==> src/rtl/pipe_pkg.sv <==
// Shared constants for the inter-stage pipeline buffers: stage limit, ID/EX and EX/MEM
// bundle field positions, their bubble encodings, and a small popcount helper.
package pipe_pkg;

  localparam int unsigned PIPE_MAX_STAGES = 8;

  // ID/EX bundle, 91 bits: eight control bits, two operands, register ids, function code
  localparam int unsigned IDEX_W          = 91;
  localparam int unsigned IDEX_REG_WRITE  = 90;
  localparam int unsigned IDEX_MEM_TO_REG = 89;
  localparam int unsigned IDEX_MEM_READ   = 88;
  localparam int unsigned IDEX_MEM_WRITE  = 87;
  localparam int unsigned IDEX_BRANCH     = 86;
  localparam int unsigned IDEX_ALU_SRC    = 85;
  localparam int unsigned IDEX_ALU_OP_HI  = 84;
  localparam int unsigned IDEX_ALU_OP_LO  = 83;
  localparam int unsigned IDEX_RS1_HI     = 82;
  localparam int unsigned IDEX_RS1_LO     = 51;
  localparam int unsigned IDEX_RS2_HI     = 50;
  localparam int unsigned IDEX_RS2_LO     = 19;
  localparam int unsigned IDEX_RD_HI      = 18;
  localparam int unsigned IDEX_RD_LO      = 14;
  localparam int unsigned IDEX_RS1_ID_HI  = 13;
  localparam int unsigned IDEX_RS1_ID_LO  = 9;
  localparam int unsigned IDEX_RS2_ID_HI  = 8;
  localparam int unsigned IDEX_RS2_ID_LO  = 4;
  localparam int unsigned IDEX_FUNCT_HI   = 3;
  localparam int unsigned IDEX_FUNCT_LO   = 0;

  // EX/MEM bundle, 76 bits: four control bits, ALU result, store data, rd, flags
  localparam int unsigned EXMEM_W          = 76;
  localparam int unsigned EXMEM_REG_WRITE  = 75;
  localparam int unsigned EXMEM_MEM_TO_REG = 74;
  localparam int unsigned EXMEM_MEM_READ   = 73;
  localparam int unsigned EXMEM_MEM_WRITE  = 72;
  localparam int unsigned EXMEM_ALU_HI     = 71;
  localparam int unsigned EXMEM_ALU_LO     = 40;
  localparam int unsigned EXMEM_STORE_HI   = 39;
  localparam int unsigned EXMEM_STORE_LO   = 8;
  localparam int unsigned EXMEM_RD_HI      = 7;
  localparam int unsigned EXMEM_RD_LO      = 3;
  localparam int unsigned EXMEM_ZERO       = 2;
  localparam int unsigned EXMEM_SIZE_HI    = 1;
  localparam int unsigned EXMEM_SIZE_LO    = 0;

  // Bubbles carry every control bit inactive
  localparam logic [IDEX_W-1:0]  IDEX_NOP  = '0;
  localparam logic [EXMEM_W-1:0] EXMEM_NOP = '0;

  function automatic int unsigned pipe_popcount(input logic [PIPE_MAX_STAGES-1:0] bits);
    int unsigned n;
    n = 0;
    for (int i = 0; i < int'(PIPE_MAX_STAGES); i++) n += 32'(bits[i]);
    return n;
  endfunction

endpackage

==> src/rtl/pipe_stage_buffer_if.sv <==
// Upstream/downstream handshake bundle of the pipeline buffer; the buffer is the slave.
interface pipe_stage_buffer_if #(
  parameter int unsigned WIDTH  = 91,
  parameter int unsigned STAGES = 1
);
  localparam int unsigned CW = $clog2(STAGES + 1);

  logic              in_valid;
  logic              in_ready;
  logic [WIDTH-1:0]  in_data;
  logic [STAGES-1:0] flush;
  logic              out_valid;
  logic              out_ready;
  logic [WIDTH-1:0]  out_data;
  logic [CW-1:0]     count;
  logic              full;

  modport master (
    output in_valid, in_data, flush, out_ready,
    input  in_ready, out_valid, out_data, count, full
  );

  modport slave (
    input  in_valid, in_data, flush, out_ready,
    output in_ready, out_valid, out_data, count, full
  );
endinterface

==> src/rtl/pipe_stage.sv <==
// One buffer stage: valid + payload register with load, hold, bubble and kill.
module pipe_stage #(
  parameter int unsigned      WIDTH     = 91,
  parameter logic [WIDTH-1:0] NOP_VALUE = '0
) (
  input  logic             clk,
  input  logic             reset,
  input  logic             ready,
  input  logic             load,
  input  logic             kill,
  input  logic [WIDTH-1:0] d_in,
  output logic             v_nxt_c,
  output logic             v,
  output logic [WIDTH-1:0] d
);

  logic [WIDTH-1:0] d_nxt;

  // Kill wins over load; a ready stage with nothing arriving becomes a bubble
  always_comb begin
    v_nxt_c = v;
    d_nxt   = d;
    if (kill) begin
      v_nxt_c = 1'b0;
      d_nxt   = NOP_VALUE;
    end else if (ready) begin
      v_nxt_c = load;
      d_nxt   = load ? d_in : NOP_VALUE;
    end
  end

  always_ff @(posedge clk) begin
    if (reset) begin
      v <= 1'b0;
      d <= NOP_VALUE;
    end else begin
      v <= v_nxt_c;
      d <= d_nxt;
    end
  end

endmodule

==> src/rtl/pipe_stage_buffer.sv <==
// Chain of STAGES handshaked register stages with bubble collapsing, per-stage flush
// and a registered occupancy count.
module pipe_stage_buffer
  import pipe_pkg::*;
#(
  parameter int unsigned      WIDTH     = 91,
  parameter int unsigned      STAGES    = 1,
  parameter logic [WIDTH-1:0] NOP_VALUE = '0
) (
  input logic clk,
  input logic reset,
  pipe_stage_buffer_if.slave bus
);

  localparam int unsigned CW = $clog2(STAGES + 1);

  logic [STAGES:0]   rdy;
  logic [STAGES-1:0] v;
  logic [STAGES-1:0] v_nxt;
  logic [STAGES-1:0] load;
  logic [WIDTH-1:0]  d     [STAGES];
  logic [WIDTH-1:0]  d_src [STAGES];
  logic [CW-1:0]     count_nxt;
  logic [CW-1:0]     count_q;
  logic              full_q;

  // A stage is ready when empty or when everything downstream of it moves
  always_comb begin
    rdy         = '0;
    rdy[STAGES] = bus.out_ready;
    for (int i = int'(STAGES) - 1; i >= 0; i--) rdy[i] = !v[i] | rdy[i+1];
  end

  for (genvar i = 0; i < int'(STAGES); i++) begin : g_stage
    if (i == 0) begin : g_head
      assign load[i]  = rdy[i] & bus.in_valid;
      assign d_src[i] = bus.in_data;
    end else begin : g_body
      assign load[i]  = rdy[i] & v[i-1];
      assign d_src[i] = d[i-1];
    end

    pipe_stage #(
      .WIDTH     (WIDTH),
      .NOP_VALUE (NOP_VALUE)
    ) u_stage (
      .clk     (clk),
      .reset   (reset),
      .ready   (rdy[i]),
      .load    (load[i]),
      .kill    (bus.flush[i]),
      .d_in    (d_src[i]),
      .v_nxt_c (v_nxt[i]),
      .v       (v[i]),
      .d       (d[i])
    );
  end

  always_comb count_nxt = CW'(pipe_popcount(PIPE_MAX_STAGES'(v_nxt)));

  // Occupancy registered alongside the stage valids
  always_ff @(posedge clk) begin
    if (reset) begin
      count_q <= '0;
      full_q  <= 1'b0;
    end else begin
      count_q <= count_nxt;
      full_q  <= (count_nxt == CW'(STAGES));
    end
  end

  assign bus.in_ready  = rdy[0];
  assign bus.out_valid = v[STAGES-1];
  assign bus.out_data  = d[STAGES-1];
  assign bus.count     = count_q;
  assign bus.full      = full_q;

endmodule

==> src/flat_wrapper.sv <==
// flat-port wrapper written by rule: the top's interface ports become plain ports
module pipe_stage_buffer_flat import pipe_pkg::*;
#(
  parameter int unsigned      WIDTH     = 91,
  parameter int unsigned      STAGES    = 1,
  parameter logic [WIDTH-1:0] NOP_VALUE = '0
)
  (clk, reset, bus_in_valid, bus_in_data, bus_flush, bus_out_ready, bus_in_ready, bus_out_valid, bus_out_data, bus_count, bus_full);
  pipe_stage_buffer_if #(.WIDTH(WIDTH), .STAGES(STAGES)) bus_i ();
  input logic clk;
  input logic reset;
  input wire logic [$bits(bus_i.in_valid)-1:0] bus_in_valid;
  input wire logic [$bits(bus_i.in_data)-1:0] bus_in_data;
  input wire logic [$bits(bus_i.flush)-1:0] bus_flush;
  input wire logic [$bits(bus_i.out_ready)-1:0] bus_out_ready;
  output wire logic [$bits(bus_i.in_ready)-1:0] bus_in_ready;
  output wire logic [$bits(bus_i.out_valid)-1:0] bus_out_valid;
  output wire logic [$bits(bus_i.out_data)-1:0] bus_out_data;
  output wire logic [$bits(bus_i.count)-1:0] bus_count;
  output wire logic [$bits(bus_i.full)-1:0] bus_full;
  assign bus_i.in_valid = bus_in_valid;
  assign bus_i.in_data = bus_in_data;
  assign bus_i.flush = bus_flush;
  assign bus_i.out_ready = bus_out_ready;
  assign bus_in_ready = bus_i.in_ready;
  assign bus_out_valid = bus_i.out_valid;
  assign bus_out_data = bus_i.out_data;
  assign bus_count = bus_i.count;
  assign bus_full = bus_i.full;
  pipe_stage_buffer #(.WIDTH(WIDTH), .STAGES(STAGES), .NOP_VALUE(NOP_VALUE)) u_core (.clk(clk), .reset(reset), .bus(bus_i));
endmodule
==> config.mk <==
export PLATFORM = ihp-sg13g2
export DESIGN_NAME = pipe_stage_buffer_flat
export DESIGN_NICKNAME = d
export VERILOG_FILES = /design/src/rtl/pipe_pkg.sv /design/src/rtl/pipe_stage_buffer_if.sv /design/src/rtl/pipe_stage.sv /design/src/rtl/pipe_stage_buffer.sv /design/src/flat_wrapper.sv
export SDC_FILE = /design/constraint.sdc
export NUM_CORES = 1
export LEC_CHECK = 0
export BUFFER_PORTS_ARGS = -buffer_cell sg13g2_buf_2
export CAP_MARGIN = 15
export CORE_MARGIN = 20
export CORE_UTILIZATION = 40
export CTS_BUF_LIST = sg13g2_buf_16
export CTS_CLUSTER_DIAMETER = 200
export DETAILED_ROUTE_END_ITERATION = 10
export PLACE_DENSITY = 0.76
export SLEW_MARGIN = 20
export SYNTH_ARGS = -nofsm -noshare
export SYNTH_HDL_FRONTEND = slang
export SYNTH_HIERARCHICAL = 1
export SYNTH_SLANG_ARGS = --single-unit
==> constraint.sdc <==
create_clock -name clk -period 1 [get_ports clk]
set_clock_uncertainty 0.05 [all_clocks]
set_input_delay 0 -clock clk [delete_from_list [all_inputs] [get_ports clk]]
set_output_delay 0 -clock clk [all_outputs]
set_load 0.005 [all_outputs]
==> metrics.txt, run 1 <==
share of cells above drive strength 1 0.402; R2R cell count 7; Slew Limit Headroom 0.912; WL final 22100 µm; initial antenna violation count 0; Final Hold Viols 0; part of the Yosys area used for sequential elements 0.548; setup slack on the worst flop-to-flop path 0.03 ns; ANT nets after route 0; # rows 37; routed len/inst 26.1 µm; RR Endpoint u_core/g_stage[0].u_stage/d[32]; largest cells by area after synthesis dfrbpq_1 55%, a21oi_2 14%, nand2b_1 9.9%; Worst EP arrival 1.01 ns; Core ar. 20100 µm²; IO Pins 191; via count 4264; CP delay by family, top simple AND/OR/NAND/NOR gates; Fin Hold WS 0.137 ns; clock insertion delay at the later pin of the skew report 0.21 ns; vias per std cell 5.05; top post-synthesis cells by count 93 x dfrbpq_1, 91 x nand2b_1, 91 x nand3_1, 80 x a21oi_2, 26 x buf_2; clock transition at the registers of the reported paths 0.03 ns; Initial Utilization 0.414; max_cap viols 0; max frequency 1.03 GHz; Crit. End Element register; critical path type register to register; cts bufs inserted 17; DRT Pass-1 Iters 6; vias in the first global route 4518; drt drc 0; Routability Congestion 0.579; critical path's slowest cell dfrbpq_1; failing checks fanout limit; Reg-to-Reg Start u_core/g_stage[0].u_stage/v; slew of the pin with the lowest slew margin 0.219 ns; clock root buffer buf_16; chip width 184 µm; Die H 184 µm; # setup viols final 0; Syn Inst Count 417; Period minus WS final 0.974 ns; Distinct cells, synth 16; Critical Path Fanout Max 8; Endpoint, Worst Hold u_core/g_stage[0].u_stage/d[4]; first-pass GRT wire length 32400 µm; PwrDens 733 nW/µm²; # Taps 0; HP Class primary input to register; Yosys top cell area share 0.548; max-fanout violation count 1; port buffer count 190; unrepaired setup endpoints after global routing yes; most used cell, CP buf_16; Setup TNS 0 ns; buffers and inverters on the worst path 3; Iter 0 DRT Violations 207; # H-tree levels 4; pin count of the biggest net entering global routing 17; Syn-to-layout area delta 58.8%; gr ovfl total 0; Synth area leader dfrbpq_1; max-slew violations 0; # diodes 0; CP required 1.03 ns; clk buf depth 2; Peak VDD IR 9.82 mV; most numerous cell in the Yosys netlist dfrbpq_1; NumNets Final 940; synth warn 5; Critical Path Max Stage Delay 0.18 ns; leakage 562 nW; Seq cells post-synth 93; CTS tree done; cell area after synthesis 8310 µm²; status finished with violations; CTS Sinks 93; postcts setup bufs 0; syn_area_per_cell 19.9 µm²; hold path depth 5; hpwl dp 15900 µm; nature of the critical path startpoint register; HP Start bus_in_valid; die area 33900 µm²; Final period util 0.974; overall routing resource usage 0.0863; CP Cell Sequence nand2b_2 > and2_2 > buf_8 > buf_16 > buf_16 > nand3_1 > a21oi_2; Main synth FF type dfrbpq_1
-- area by class of cell --
| class | count | area [µm²] |
|---|---|---|
| fill | 915 | 6870 |
| sequential | 93 | 4560 |
| timing repair buffer | 359 | 4190 |
| multi-input combinational | 280 | 2990 |
| clock buffer | 17 | 771 |
| tie | 93 | 675 |
| clock inverter | 3 | 16.3 |
-- layout by cell type (no fill, tap or decap) --
cell,n
buf_1,26
nand3_1,91
tiehi,93
buf_4,10
nand2b_1,91
buf_16,19
a21oi_2,80
a21oi_1,11
inv_1,3
dlygate4sd3_1,93
mux2_2,1
nand2b_2,1
buf_8,12
and2_2,1
or2_1,1
dfrbpq_1,93
buf_2,216
nor2b_1,3
-- metal layers --
layer,part of all wire,routed length [µm],track usage
Metal5,0,0,0
Metal4,0.019,429,0.00281
Metal3,0.40,8740,0.120
Metal2,0.58,12900,0.237
-- power breakdown --
| group | internal [mW] | switching (mW) |
|---|---|---|
| Sequential | 5.16 | 0.0338 |
| Combinational | 0.534 | 0.366 |
| Clock | 2.46 | 1.12 |
| Total | 8.16 | 1.52 |
-- cell families after synthesis --
family,count (synthesis),share of synthesized area
simple gates,188,0.206
flops,93,0.548
compound gates,91,0.152
buf+inv,42,0.0904
other cells,2,0.00175
mux,1,0.00218
-- repair_timing --
action / CTS / global route
gates resized for setup: 3 / 32
endpoints found under the setup margin: 12 / 74
hold buffers: 93 / 0
hold endpoints to repair: 92 / 0
pin swaps: 1 / 15
-- through the flow --
step                      power [mW]  instance area (µm²)  instances   util  setup WS (ns)
final                           9.67                13200        845  0.658         0.0257
after global placement          5.84                10700        731  0.534         0.0176
after CTS                       9.69                13000        845  0.650        0.00332
after detailed placement        5.86                10700        732  0.534         -0.114
after global routing            9.93                13200        845  0.658        -0.0298
after floorplan                 5.61                 8970        508      -         0.0890
-- worst min-delay path: stages --
cell and delay (ns):
buf_2 0.06, and2_2 0.11, buf_8 0.09, nand3_1 0.05, a21oi_2 0.06
-- worst max path at each step --
stage	from	endpoint	slack [ns]	depth (start not counted)
after global routing	u_core/g_stage[0].u_stage/v	u_core/g_stage[0].u_stage/d[32]	-0.03	7
final	u_core/g_stage[0].u_stage/v	u_core/g_stage[0].u_stage/d[32]	0.03	7
after CTS	reset	u_core/g_stage[0].u_stage/d[83]	0.003	6
after detailed placement	u_core/g_stage[0].u_stage/v	u_core/g_stage[0].u_stage/d[32]	-0.11	7
after floorplan	u_core/g_stage[0].u_stage/v	u_core/g_stage[0].u_stage/d[16]	0.09	6
after global placement	u_core/g_stage[0].u_stage/v	u_core/bus.full	0.02	6
-- sequential cells by signal, summed over array words and instances (netlist names) --
signal	cells
u_core/g_stage.u_stage/d	91
u_core/bus.full	1
u_core/g_stage.u_stage/v	1
No activity file was read; power rests on OpenSTA's default activity.
==> run 2: changes to the inputs <==
--- a/config.mk
+++ b/config.mk
@@ -12,7 +12,7 @@
 export CTS_BUF_LIST = sg13g2_buf_16
 export CTS_CLUSTER_DIAMETER = 200
 export DETAILED_ROUTE_END_ITERATION = 10
-export PLACE_DENSITY = 0.76
+export PLACE_DENSITY = 0.67
 export SLEW_MARGIN = 20
 export SYNTH_ARGS = -nofsm -noshare
 export SYNTH_HDL_FRONTEND = slang
==> run 2 against run 1 <==
Effect of this change:
- the flow still finishes with violations (fanout limit)
- routed wire length fell by 3.4%
- register-to-register slack barely moved
- utilization rose by 0.090 points
- fmax fell by 1.2%
- flip-flop and latch count did not move
==> metrics.txt, run 2 (synthesis gave the netlist of run 1 again) <==
Metal4 Use GR 0 (-0.00281); max-fanout violation count 1 (unchanged); Final Hold Viols 0 (unchanged); gr busiest metal Metal2; most frequent cells in the layout 213 x buf_2, 93 x dlygate4sd3_1, 93 x tiehi, 92 x dfrbpq_1; HP Class primary input to register; NumNets Final 943 (+0.32%); Routability Congestion 0.573 (-1.1%); overall routing resource usage 0.0840 (-0.00224); # rows 37 (unchanged); # H-tree levels 4 (unchanged); P_sw 1.51 mW (-0.48%); DRT Pass-1 Iters 4 (-2); leakage 554 nW (-1.5%); most flop-heavy register u_core/g_stage.u_stage/d; die area 33900 µm² (unchanged); Slew Limit Headroom 0.913 (about the same); Global Route Metal3 Usage 0.121 (+0.00154); HP Start bus_in_valid; initial antenna violation count 0 (unchanged); IO Pins 191 (unchanged); hpwl dp 16000 µm (+0.42%); CP required 1.04 ns (about the same); unrepaired setup endpoints after global routing yes; PwrDens 731 nW/µm² (-0.23%); ANT nets after route 0 (unchanged); fin cells 848 (+0.36%); Core ar. 20100 µm² (unchanged); Syn-to-layout area delta 59.0%; clock transition at the registers of the reported paths 0.02 ns (about the same); routed len/inst 25.1 µm (-3.8%); Worst Slack Setup Final 0.0142 ns (-0.0115 ns); # setup viols final 0 (unchanged); clock root buffer buf_16; vias in the first global route 4508 (-0.22%); Critical Path Fanout Max 8 (unchanged); Worst EP arrival 1.03 ns (+0.02 ns); most common cell after layout, fill and taps aside buf_2; clk buf depth 2 (unchanged); max_cap viols 0 (unchanged); Crit. End Element register; Reg-to-Reg Start u_core/g_stage[0].u_stage/v; gr ovfl total 0 (unchanged); pre-CTS WS -0.277 ns (-0.164 ns); Peak VDD IR 12.4 mV (+26%); # diodes 0 (unchanged); combinational group share of total power 0.092 (about the same); vias per std cell 4.97 (-1.5%); Initial Utilization 0.414 (unchanged); pin count of the biggest net entering global routing 17 (unchanged); WL final 21300 µm (-3.4%); clock power share 0.370 (about the same); Final period util 0.986 (+0.0115); via count 4214 (-1.2%); drt drc 0 (unchanged); status finished with violations; cell-internal power 8.15 mW (about the same); nature of the critical path startpoint register; max frequency 1.01 GHz (-1.2%); number of flip-flops in the largest register 91 (unchanged); clock insertion delay at the later pin of the skew report 0.21 ns (about the same); critical path type register to register; share of cells above drive strength 1 0.396 (-0.00614); failing checks fanout limit; switching part of the total 0.156 (-0.000617); Die H 184 µm (unchanged); Metal2 Usage GRT 0.228 (-0.00951); Placed Cells 735 (+0.41%); Iter 0 DRT Violations 184 (-11%); chip width 184 µm (unchanged); CTS Sinks 93 (unchanged); Seq pwr share 0.538 (about the same); slew of the pin with the lowest slew margin 0.218 ns (-0.00136 ns); total power 9.66 mW (about the same); final core utilization 0.658 (+0.000904); cts bufs inserted 17 (unchanged); Period minus WS final 0.986 ns (+0.0115 ns); CTS tree done; port buffer count 190 (unchanged); first-pass GRT wire length 32100 µm (-0.91%); Crit. Startpoint u_core/g_stage[0].u_stage/v; # Taps 0 (unchanged); max-slew violations 0 (unchanged); Setup TNS 0 ns (unchanged)
[run 2: final timing paths]
check / to / slack [ns] / depth (start not counted)
setup / recovery: u_core/g_stage[0].u_stage/d[53] / 0.01 / 6
hold / removal: u_core/g_stage[0].u_stage/d[9] / 0.15 / 5
setup reg to reg: u_core/g_stage[0].u_stage/d[53] / 0.01 / 6
hold reg to reg: u_core/g_stage[0].u_stage/d[27] / 0.25 / 2
[run 2: power groups by stage]
stage,clock network (mW),registers (mW),logic (mW)
global placement,0,5.23,0.603
detailed placement,0,5.24,0.617
finish,3.58,5.20,0.890
CTS,3.66,5.20,0.854
global route,3.78,5.20,0.962
floorplan,0,5.23,0.377
[run 2: cell type report]
cell class / count / area [µm²]
tie cells: 93 / 675
repair buffers: 362 / 4200
clock inverters: 3 / 16.3
flip-flops and latches: 93 / 4560
multi-input cells: 280 / 2990
clock buffers: 17 / 771
fillers: 945 / 6860
[run 2: through the flow]
| step | hold WS (ns) | cell area (µm²) |
|---|---|---|
| finish | 0.149 | 13200 |
| global route | 0.149 | 13200 |
| CTS | 0.144 | 13100 |
| detailed placement | 0.0748 | 10700 |
| global placement | 0.0698 | 10700 |
| floorplan | 0.00278 | 8970 |
[run 2: per-layer routing]
metal / share of wire / wire (µm)
Metal2: 0.58 / 12400
Metal3: 0.41 / 8770
Metal5: 0 / 0
Metal4: 0.0084 / 178
[run 2: timing repair]
item | in CTS | in global routing
endpoints found under the hold margin | 92 | 0
hold buffers | 93 | 0
pin swaps | 4 | 13
setup buffers | 0 | 1
gates resized for setup | 13 | 27
endpoints found under the setup margin | 49 | 69
[run 2: worst max-delay path, stage by stage, from the launching register on]
cell	delay, ns
dfrbpq_2	0.18
nand2b_2	0.04
and2_2	0.13
buf_2	0.13
buf_4	0.14
nand3_1	0.12
a21oi_2	0.08
==> run 3: changes to the inputs <==
--- a/config.mk
+++ b/config.mk
@@ -5,7 +5,8 @@
 export SDC_FILE = /design/constraint.sdc
 export NUM_CORES = 1
 export LEC_CHECK = 0
-export BUFFER_PORTS_ARGS = -buffer_cell sg13g2_buf_2
+export ABC_AREA = 1
+export BUFFER_PORTS_ARGS = -buffer_cell sg13g2_buf_1
 export CAP_MARGIN = 15
 export CORE_MARGIN = 20
 export CORE_UTILIZATION = 40
@@ -13,6 +14,7 @@
 export CTS_CLUSTER_DIAMETER = 200
 export DETAILED_ROUTE_END_ITERATION = 10
 export PLACE_DENSITY = 0.67
+export REMOVE_ABC_BUFFERS = 1
 export SLEW_MARGIN = 20
 export SYNTH_ARGS = -nofsm -noshare
 export SYNTH_HDL_FRONTEND = slang
==> run 3 against run 2 <==
Effect of this change:
- the run still ends with fanout limit unresolved
- critical path depth stayed put
- synthesized cell count increased by 1.2%
- final cell count is 1.1% higher
- utilization down 2.4 points
- combinational power fell by 8.0%
- critical endpoint is now u_core/g_stage[0].u_stage/d[82]
- largest cell class unchanged
==> metrics.txt, run 3 <==
status finished with violations; failing checks fanout limit; clock root buffer buf_16; CP required 1.04 ns (about the same); nature of the critical path startpoint primary input; CP Cell Sequence dlygate4sd3_1 > buf_1 > or2_2 > buf_4 > buf_1 > a21oi_2; Yosys top cell area share 0.538 (-0.0104); cell area after synthesis 8470 µm² (+1.9%); total power 9.59 mW (-0.76%); most frequent cells in the layout 219 x buf_1, 94 x dlygate4sd3_1, 93 x tiehi, 93 x nand2_1, 92 x dfrbpq_1; number of flip-flops in the largest register 91 (unchanged); R2R cell count 6 (unchanged); most common cell after layout, fill and taps aside buf_1; # rows 37 (unchanged); # setup viols final 0 (unchanged); Iter 0 DRT Violations 216 (+17%); die area 34400 µm² (+1.5%); WL final 21500 µm (+0.71%); slew of the pin with the lowest slew margin 0.222 ns (+0.00371 ns); most flop-heavy register u_core/g_stage.u_stage/d; Synth area leader dfrbpq_1; Worst Slack Setup Final 0.0248 ns (+0.0106 ns); vias in the first global route 4716 (+4.6%); Period minus WS final 0.975 ns (-0.0106 ns); drt drc 0 (unchanged); first-pass GRT wire length 32400 µm (+0.78%); IO Pins 191 (unchanged); most used cell, CP buf_1; max-slew violations 0 (unchanged); chip width 186 µm (+0.76%); clk buf depth 2 (unchanged); Seq cells post-synth 93 (unchanged); vias per std cell 4.98 (+0.17%); fin cells 857 (+1.1%); final core utilization 0.635 (-0.0237); Initial Utilization 0.418 (+0.00385); Critical Path Max Stage Delay 0.36 ns (+0.18 ns); Die H 186 µm (+0.76%); CTS tree done; Routability Congestion 0.569 (-0.59%); # diodes 0 (unchanged); syn_area_per_cell 20.1 µm² (+0.73%); max_cap viols 0 (unchanged); Critical Path Fanout Max 8 (unchanged); # H-tree levels 4 (unchanged); DRT Pass-1 Iters 4 (unchanged); pre-CTS WS -0.115 ns (+0.162 ns); max frequency 1.03 GHz (+1.1%); PwrDens 745 nW/µm² (+1.9%); Slew Limit Headroom 0.912 (-0.00148); Peak VDD IR 12.9 mV (+4.1%); Syn Inst Count 422 (+1.2%); CTS Sinks 93 (unchanged); hpwl dp 16100 µm (+1.0%); HP Class primary input to register; most numerous cell in the Yosys netlist nand2_1; clock transition at the registers of the reported paths 0.03 ns (about the same); Distinct cells, synth 15 (-1); via count 4266 (+1.2%); pin count of the biggest net entering global routing 17 (unchanged); Crit. End Element register; critical path type primary input to register; NumNets Final 952 (+0.95%); max-fanout violation count 1 (unchanged); buffers and inverters on the worst path 4 (+2); part of the Yosys area used for sequential elements 0.538 (-0.0104); leakage 569 nW (+2.8%); cts bufs inserted 17 (unchanged); CP delay by family, top buffers and inverters; critical path's slowest cell dlygate4sd3_1; initial antenna violation count 0 (unchanged); Core ar. 20300 µm² (+1.0%); share of cells above drive strength 1 0.184 (-0.212); overall routing resource usage 0.0835 (-0.000541); Fin Hold WS 0.173 ns (+0.0235 ns); port buffer count 190 (unchanged); hold path depth 7 (+2); Final Hold Viols 0 (unchanged); Worst EP arrival 1.01 ns (-0.02 ns); # Taps 0 (unchanged); Main synth FF type dfrbpq_1; CP Depth 6 (unchanged); largest cells by area after synthesis dfrbpq_1 54%, a21oi_2 14%, nand3_1 9.7%; top post-synthesis cells by count 94 x nand2_1, 93 x dfrbpq_1, 91 x nand3_1, 81 x a21oi_2, 18 x buf_8; clock insertion delay at the later pin of the skew report 0.21 ns (about the same); Syn-to-layout area delta 51.9%; routed len/inst 25.0 µm (-0.35%); synth warn 5 (unchanged); Placed Cells 741 (+0.82%); Final period util 0.975 (-0.0106); gr ovfl total 0 (unchanged); ANT nets after route 0 (unchanged); unrepaired setup endpoints after global routing yes
## run 3: changes by cell type in the layout (fill, tap and decap cells not counted), moves of 2 or more
cell | before | now
buf_8 | 13 | 19
buf_4 | 8 | 12
nand2b_1 | 91 | 0
a21oi_1 | 11 | 13
inv_4 | 0 | 2
nor2b_1 | 3 | 0
buf_2 | 213 | 22
nand2_1 | 0 | 93
buf_1 | 33 | 219
## run 3: logic make-up after synthesis
kind of cell | count (synthesis) | share of synthesized area
AND/OR/NAND/NOR | 187 | 0.181
AO/OA/AOI/OAI | 94 | 0.153
flip-flops | 93 | 0.538
buffers and inverters | 46 | 0.127
other | 2 | 0.00171
## run 3: what timing repair did
item,in CTS,in global routing
setup endpoints to repair,83,63
resized for setup,3,16
setup buffers,2,0
pin swaps,2,7
endpoints found under the hold margin,92,1
hold buffers,93,1
## run 3: cell type report
cell class | count | area, µm²
Fill cell | 1006 | 7410
Sequential cell | 93 | 4560
Timing Repair Buffer | 367 | 3990
Multi-Input combinational cell | 281 | 2830
Clock buffer | 17 | 771
Tie cell | 93 | 675
Inverter | 3 | 27.2
Clock inverter | 3 | 16.3
## run 3: worst min-delay path: stages
cell	delay [ns]
buf_1	0.05
inv_1	0.04
a21oi_2	0.04
buf_8	0.08
buf_8	0.08
nand3_1	0.05
a21oi_2	0.05
## run 3: stage by stage
stage	setup TNS [ns]	instance area, µm²
3_5_place_dp	-4.51	10400
3_3_place_gp	-2.83	10400
2_1_floorplan	-146.47	8080
4_1_cts	0	12800
5_1_grt	-0.0382	12900
6_report	0	12900
## run 3: layer usage
layer	up-vias	routed length [µm]	track usage
Metal1	2288	-	-
Metal2	1906	11500	0.212
Metal3	72	9430	0.129
Metal4	0	480	0.00329
Metal5	-	0	0
## run 3: final timing paths
path	start	end	slack (ns)
max	bus_flush	u_core/g_stage[0].u_stage/d[82]	0.02
max reg2reg	u_core/g_stage[0].u_stage/v	u_core/g_stage[0].u_stage/d[49]	0.04
min reg2reg	u_core/g_stage[0].u_stage/d[3]	u_core/g_stage[0].u_stage/d[3]	0.25
min	bus_in_valid	u_core/g_stage[0].u_stage/d[27]	0.17
## run 3: power breakdown
group / internal (mW) / total [mW] / switching (mW)
sequential: 5.16 / 5.20 / 0.0323
clock: 2.46 / 3.58 / 1.12
combinational: 0.456 / 0.819 / 0.363
total: 8.08 / 9.59 / 1.51
